## src/rtl/synapse_fanout_fetch.sv

```systemverilog
// Fetches FANOUT consecutive synapse weights for every spike address popped from the FIFO,
// with a credit-limited MEM_LAT-deep read pipeline and a valid/ready output. SYN_SKIP_ZERO_EN drops zero weights.
module synapse_fanout_fetch #(
    parameter int DATA_WIDTH = 8,
    parameter int ADDR_WIDTH = 14,
    parameter int PRE_WIDTH  = 14,
    parameter int FANOUT     = 4,
    parameter int POST_WIDTH = 8,
    parameter int MEM_LAT    = 1,
    parameter int CNT_WIDTH  = 16
) (
    input  logic                  clk,
    input  logic                  rst_n,
    input  logic                  i_start_fetch,
    input  logic [PRE_WIDTH-1:0]  i_spike_addr_fifo_data,
    input  logic                  i_spike_addr_fifo_valid,
    output logic                  o_spike_addr_fifo_rden,
    output logic [ADDR_WIDTH-1:0] o_syn_mem_addr,
    output logic                  o_syn_mem_rden,
    input  logic [DATA_WIDTH-1:0] i_syn_mem_rdata,
    output logic                  o_weight_valid,
    input  logic                  i_weight_ready,
    output logic [DATA_WIDTH-1:0] o_weight_data,
    output logic [PRE_WIDTH-1:0]  o_weight_pre_addr,
    output logic [POST_WIDTH-1:0] o_weight_post_idx,
    output logic [CNT_WIDTH-1:0]  o_weight_count,
    output logic                  o_busy,
    output logic                  o_fetch_done
);

    localparam int OB_DEPTH = MEM_LAT + 2;
    localparam int PTR_W    = $clog2(OB_DEPTH);
    localparam int OCC_W    = $clog2(OB_DEPTH + 1);
    localparam int FLT_W    = $clog2(MEM_LAT + 1);

    typedef enum logic [2:0] {S_IDLE, S_LOAD, S_ISSUE, S_DRAIN, S_DONE} state_t;

    typedef struct packed {
        logic [PRE_WIDTH-1:0]  pre;
        logic [POST_WIDTH-1:0] post;
    } tag_t;

    state_t                 state_q, state_d;
    logic [PRE_WIDTH-1:0]   cur_pre_q, cur_pre_d;
    logic [POST_WIDTH-1:0]  j_q, j_d;
    logic [ADDR_WIDTH-1:0]  addr_q, addr_d;
    logic [MEM_LAT-1:0]     pipe_vld_q, pipe_vld_d;
    tag_t                   pipe_tag_q [MEM_LAT];
    tag_t                   pipe_tag_d [MEM_LAT];
    logic [FLT_W-1:0]       in_flight_q, in_flight_d;
    logic [PTR_W-1:0]       wr_ptr_q, wr_ptr_d, rd_ptr_q, rd_ptr_d;
    logic [OCC_W-1:0]       ob_cnt_q, ob_cnt_d;
    logic [CNT_WIDTH-1:0]   count_q, count_d;
    logic [DATA_WIDTH-1:0]  ob_data_q [OB_DEPTH];
    tag_t                   ob_tag_q  [OB_DEPTH];

    logic                   credit, issue, ret, ob_wr, ob_valid, xfer, fifo_rden;
    logic [ADDR_WIDTH-1:0]  pre_ext, fan_ext;
    tag_t                   ret_tag;

    function automatic logic [PTR_W-1:0] ptr_inc(input logic [PTR_W-1:0] p);
        return (p == PTR_W'(OB_DEPTH - 1)) ? '0 : p + 1'b1;
    endfunction

    // Reserving a buffer slot at issue time means backpressure can never overflow the buffer.
    assign credit   = (int'(in_flight_q) + int'(ob_cnt_q)) < OB_DEPTH;
    assign issue    = (state_q == S_ISSUE) && credit;
    assign ret      = pipe_vld_q[MEM_LAT-1];
    assign ret_tag  = pipe_tag_q[MEM_LAT-1];
    assign ob_valid = (ob_cnt_q != '0);
    assign xfer     = ob_valid && i_weight_ready;

`ifdef SYN_SKIP_ZERO_EN
    assign ob_wr = ret && (i_syn_mem_rdata != '0);
`else
    assign ob_wr = ret;
`endif

    assign pre_ext = ADDR_WIDTH'(i_spike_addr_fifo_data);
    assign fan_ext = ADDR_WIDTH'(FANOUT);

    always_comb begin
        // NOTE: every always_comb target gets a default first so no path can infer a latch.
        state_d     = state_q;
        cur_pre_d   = cur_pre_q;
        j_d         = j_q;
        addr_d      = addr_q;
        count_d     = count_q;
        fifo_rden   = 1'b0;
        pipe_vld_d  = '0;
        wr_ptr_d    = ob_wr ? ptr_inc(wr_ptr_q) : wr_ptr_q;
        rd_ptr_d    = xfer  ? ptr_inc(rd_ptr_q) : rd_ptr_q;
        ob_cnt_d    = ob_cnt_q + OCC_W'(ob_wr) - OCC_W'(xfer);
        in_flight_d = in_flight_q + FLT_W'(issue) - FLT_W'(ret);

        pipe_vld_d[0]      = issue;
        pipe_tag_d[0].pre  = cur_pre_q;
        pipe_tag_d[0].post = j_q;
        for (int i = 1; i < MEM_LAT; i++) begin
            pipe_vld_d[i] = pipe_vld_q[i-1];
            pipe_tag_d[i] = pipe_tag_q[i-1];
        end

        if (xfer) count_d = count_q + 1'b1;

        case (state_q)
            S_IDLE: begin
                if (i_start_fetch) begin
                    count_d = '0;
                    state_d = S_LOAD;
                end
            end
            S_LOAD: begin
                if (i_spike_addr_fifo_valid) begin
                    fifo_rden = 1'b1;
                    cur_pre_d = i_spike_addr_fifo_data;
                    j_d       = '0;
                    addr_d    = ADDR_WIDTH'(pre_ext * fan_ext);
                    state_d   = S_ISSUE;
                end else begin
                    state_d = S_DRAIN;
                end
            end
            S_ISSUE: begin
                if (issue) begin
                    j_d    = j_q + 1'b1;
                    addr_d = addr_q + 1'b1;
                    if (j_q == POST_WIDTH'(FANOUT - 1)) state_d = S_LOAD;
                end
            end
            S_DRAIN: begin
                if (in_flight_q == '0 && ob_cnt_q == '0) state_d = S_DONE;
            end
            S_DONE:  state_d = S_IDLE;
            default: state_d = S_IDLE;
        endcase
    end

    always_ff @(posedge clk) begin
        if (!rst_n) begin
            state_q     <= S_IDLE;
            cur_pre_q   <= '0;
            j_q         <= '0;
            addr_q      <= '0;
            pipe_vld_q  <= '0;
            in_flight_q <= '0;
            wr_ptr_q    <= '0;
            rd_ptr_q    <= '0;
            ob_cnt_q    <= '0;
            count_q     <= '0;
            for (int i = 0; i < MEM_LAT; i++) pipe_tag_q[i] <= '0;
        end else begin
            state_q     <= state_d;
            cur_pre_q   <= cur_pre_d;
            j_q         <= j_d;
            addr_q      <= addr_d;
            pipe_vld_q  <= pipe_vld_d;
            in_flight_q <= in_flight_d;
            wr_ptr_q    <= wr_ptr_d;
            rd_ptr_q    <= rd_ptr_d;
            ob_cnt_q    <= ob_cnt_d;
            count_q     <= count_d;
            for (int i = 0; i < MEM_LAT; i++) pipe_tag_q[i] <= pipe_tag_d[i];
        end
    end

    // NOTE: buffer storage is not reset; the reset pointers and occupancy make stale entries unreachable.
    always_ff @(posedge clk) begin
        if (ob_wr) begin
            ob_data_q[wr_ptr_q] <= i_syn_mem_rdata;
            ob_tag_q[wr_ptr_q]  <= ret_tag;
        end
    end

    assign o_spike_addr_fifo_rden = fifo_rden;
    assign o_syn_mem_rden         = issue;
    assign o_syn_mem_addr         = issue ? addr_q : '0;
    assign o_weight_valid         = ob_valid;
    assign o_weight_data          = ob_valid ? ob_data_q[rd_ptr_q] : '0;
    assign o_weight_pre_addr      = ob_valid ? ob_tag_q[rd_ptr_q].pre : '0;
    assign o_weight_post_idx      = ob_valid ? ob_tag_q[rd_ptr_q].post : '0;
    assign o_weight_count         = count_q;
    assign o_busy                 = (state_q != S_IDLE);
    assign o_fetch_done           = (state_q == S_DONE);

endmodule

```

## config.mk

```make
export PLATFORM = asap7
export DESIGN_NAME = synapse_fanout_fetch
export DESIGN_NICKNAME = d
export VERILOG_FILES = /design/src/rtl/synapse_fanout_fetch.sv
export SDC_FILE = /design/constraint.sdc
export NUM_CORES = 1
export LEC_CHECK = 0
export ABC_CLOCK_PERIOD_IN_PS = 400
export BUFFER_PORTS_ARGS = -buffer_cell BUFx3_ASAP7_75t_R
export CORE_MARGIN = 1
export CORE_UTILIZATION = 64
export CORNER = BC
export CTS_CLUSTER_SIZE = 25
export DETAILED_ROUTE_END_ITERATION = 8
export PLACE_DENSITY = 0.87
export SKIP_CTS_REPAIR_TIMING = 1
export SYNTH_ARGS = -nofsm -noshare
export SYNTH_HDL_FRONTEND = slang
export SYNTH_SLANG_ARGS = --single-unit
```

## constraint.sdc

```tcl
# times in ps, capacitances in fF
create_clock -name clk -period 400 [get_ports clk]
set_input_delay 20 -clock clk [delete_from_list [all_inputs] [get_ports clk]]
set_output_delay 20 -clock clk [all_outputs]
set_load 2 [all_outputs]
```

==> results summary <==
Along the worst hold path, the cell count comes to 5. After synthesis, the largest family of logic cells by area is simple AND/OR/NAND/NOR gates. The post-detailed-routing wire length is 2069 um. At the pin with the least slew margin, the transition time is ~220 ps.

The number of cell rows came out at slightly below 50. The worst reg-to-reg path cell count is 6. The initial core utilization came out at 65.08%. The M3 layer wire length in the routed design is just over 1000 um. The number of vias in the routed layout came out at roughly 7.9k. The post-layout net count came out at slightly above 1k. The sink count of the clock tree came out at approximately 180. The headroom to the max-slew limit came out at around a third.

The post-detailed-placement half-perimeter wirelength came out at 1323 um. The top-level port count came out at 92. After the first detailed-routing iteration, the DRC count stood at roughly 160. The maximum vdd ir drop came out at roughly 0.0060 V. The final number of hold-violating endpoints came out at 0.

In the final routing, the length of wire on M2 measures roughly 800 um. The path type of the worst setup path is reg -> out. The width of the chip is between 15 and 20 um. The clock buffer count from CTS came out at 17. The clock arrives with 6.521 ps of skew. The post-synthesis sequential element count is between 150 and 200. The post-synthesis cell type count is 33. The placeable core area is approximately 180 um2. The share of synthesized registers carrying an async set or reset came out at 0%. The total inserted antenna cells came out at 0.

The fraction of layout cells with a size suffix above 1 is about two fifths. The residual DRC count is 0. The xor/xnor cell area share of the yosys netlist is 1.669%. The number of search-and-repair iterations in the first detailed-routing pass came out at 3.

The sequential-to-total area share from yosys stat came out at between 40% and 50%. OpenSTA, run right after detailed placement, puts the worst setup slack at 121.7 ps. The area growth from synthesis to layout is 16.51%.

No sink is reached through more buffers than the 2 on the longest clock path. The synthesized netlist devotes 0% of its cell area to adder and majority cells. The root buffer cell chosen for the clock tree is BUFx4_ASAP7_75t_R. Setup repair after global routing left no endpoint under its margin. The final global-route overflow total is 0. The flow ran to the end, and the final reports show no timing, DRC or antenna violations. The mean post-synth cell area is between 0.1 and 0.15 um2. The clock-pin slew on the worst setup and hold paths is 14 ps. The via count of the first global-routing pass is between 6k and 7k. Dividing the detail-routed via count by the number of cells gives slightly above 7. The total number of H-tree levels came out at 4. The post-layout worst setup margin came out at just under 70 ps. The detailed router used layers up to and including M5. The number of buffer cells added on primary ports came out at slightly above 90. For this run, the number of Yosys warnings is 1. The synthesized netlist devotes between 20% and 30% of its cell area to compound gates. Dividing total power by cell area gives a power density of between 15,000 and 20,000 nW/um2. The final period utilization came out at between 80 and 90%.

The clock period could shrink to roughly 330 ps. Data arrives at the worst endpoint at approximately 310 ps. The final-report setup violation count came out at 0.

The number of pins exceeding their max-slew limit in the final report is 0. The net count after synthesis is approximately 910. STA puts the critical path data required time at 380 ps. The floorplan step set the die height to ~15 um. The wire length per cell after detailed routing is about 1.8 um. The residual antenna-violating net count after detailed routing came out at 0. The die area is 237.8 um2. The later pin in the worst-skew pair is clocked with a latency of roughly 65 ps. The worst setup path is launched from a flop.

For this run, the total global-route usage over all layers was measured as roughly 10%. The detailed-routed wire length on M4 is 206 um. For the final routed database, the setup TNS stands at 0 ps. The first global-routing pass estimated approximately 3200 um of wire. TritonCTS built the clock tree. The post-synthesis instance total came out at ~900. The number of max-capacitance violations reported is 0. The maximum fanout along the worst path came out at 15. STA classifies the critical path endpoint as an output port. The pin count of the biggest net entering global routing came out at 61.

In the synthesized netlist the dominant register cell turns out to be DFFHQNx1_ASAP7_75t_R. The total leakage power came out at between 80 and 90 nW. The worst hold path class is in -> reg.

The placer congestion estimate came out at ~0.54. The cell area after synthesis is around 120 um2. The simple logic cell fraction of the synthesized area came out at between 20% and 30%.

The highest achievable clock rate came out at 3010 MHz.
-- cells by family (layout without fill, tap and decap cells) --
group / after synthesis / in the layout
AND/OR/NAND/NOR: 327 / 327
AO/OA/AOI/OAI: 228 / 228
flip-flops: 177 / 177
buffers and inverters: 140 / 278
XOR/XNOR: 12 / 12
-- registers in the layout, summed over array words and instances (netlist names), named ones only --
register / count
rd_ptr_q: 2
wr_ptr_q: 2
pipe_tag_q: 22
j_q: 8
state_q: 3
o_weight_count: 16
ob_cnt_q: 2
ob_tag_q: 66
in_flight_q: 1
addr_q: 14
cur_pre_q: 14
ob_data_q: 24
ob_wr: 1
-- Yosys cell counts, types with 2 or more instances --
cell	instances	share of area, %
NOR2x1_ASAP7_75t_R	69	5.2
AND3x1_ASAP7_75t_R	27	2.0
INVx1_ASAP7_75t_R	82	3.1
BUFx2_ASAP7_75t_R	53	3.4
BUFx3_ASAP7_75t_R	3	0.23
AO32x1_ASAP7_75t_R	7	0.71
OR2x2_ASAP7_75t_R	7	0.53
OR4x2_ASAP7_75t_R	2	0.20
OR4x1_ASAP7_75t_R	15	1.3
OR3x1_ASAP7_75t_R	17	1.3
DFFHQNx1_ASAP7_75t_R	177	45
AO21x1_ASAP7_75t_R	44	3.3
AND4x1_ASAP7_75t_R	6	0.53
AND5x1_ASAP7_75t_R	3	0.30
OAI21x1_ASAP7_75t_R	6	0.61
XNOR2x2_ASAP7_75t_R	11	1.5
OA211x2_ASAP7_75t_R	49	5.0
OA21x2_ASAP7_75t_R	68	6.0
NAND2x1_ASAP7_75t_R	87	6.6
AND2x2_ASAP7_75t_R	85	6.4
OR5x1_ASAP7_75t_R	5	0.51
AOI21x1_ASAP7_75t_R	50	5.1
-- cells in the final DEF (no fill, tap or decap), drive strengths merged, types with 3 or more instances in the layout --
master	count
OR2	8
AND4	6
BUF	184
OA21	68
NAND2	87
AND5	3
OR5	5
AO32	7
AOI21	50
OR4	17
OA211	49
DFFHQN	177
AND2	85
AO21	44
XNOR2	11
OR3	18
CKINVDC	6
NOR2	69
AND3	27
INV	88
OAI21	6
-- critical path, cell delays in order, from the launching register on --
cell                  delay, ps
DFFHQNx1_ASAP7_75t_R         59
AND2x2_ASAP7_75t_R           29
NAND3x1_ASAP7_75t_R          47
INVx1_ASAP7_75t_R            63
AND2x2_ASAP7_75t_R           31
BUFx3_ASAP7_75t_R            14
-- worst paths after layout --
path / start / to / slack (ps)
worst max-delay path: state_q[0] / o_syn_mem_addr[6] / 68
worst min-delay path: i_spike_addr_fifo_data[1] / addr_q[3] / 0.9
worst max register to register: state_q[0] / j_q[6] / 116
worst min register to register: cur_pre_q[5] / pipe_tag_q[0][13] / 36
-- layout make-up --
class                   count  area, um2
clock buffers              21      4.593
multi-input cells         567      55.80
well taps                  98      2.858
clock inverters            11      2.508
fillers                   825      42.84
repair buffers            163      13.31
flip-flops and latches    177      51.63
inverters                  83      3.645
-- stage by stage --
step	power, W	hold WS [ps]	cells	area (um2)	utilization, %
2_1_floorplan	0.001489	23.58	884	115.3	-
3_3_place_gp	0.001561	36.31	1023	122.5	69.14
3_5_place_dp	0.001569	36.34	1023	122.5	69.14
4_1_cts	0.002187	-31.70	1055	129.6	73.15
5_1_grt	0.002264	-0.5708	1120	134.3	75.82
6_report	0.002210	0.8882	1120	134.3	75.82
-- power by group --
part | internal, W | total [W] | leakage (nW) | switching (W)
logic | 0.000331 | 0.000556 | 56.2 | 0.000225
registers | 0.000906 | 0.00102 | 27.8 | 0.000110
clock network | 0.000350 | 0.000638 | 5.46 | 0.000288
total | 0.00159 | 0.00221 | 89.5 | 0.000623
-- metal layers --
metal  GRT usage (%)  up-vias
M7                 0        -
M6                 0        0
M5             2.677        0
M4             3.016       62
M3             19.59      456
M2             24.43     4196
M1                 -     3186
Power figures use the tool's default switching activity.
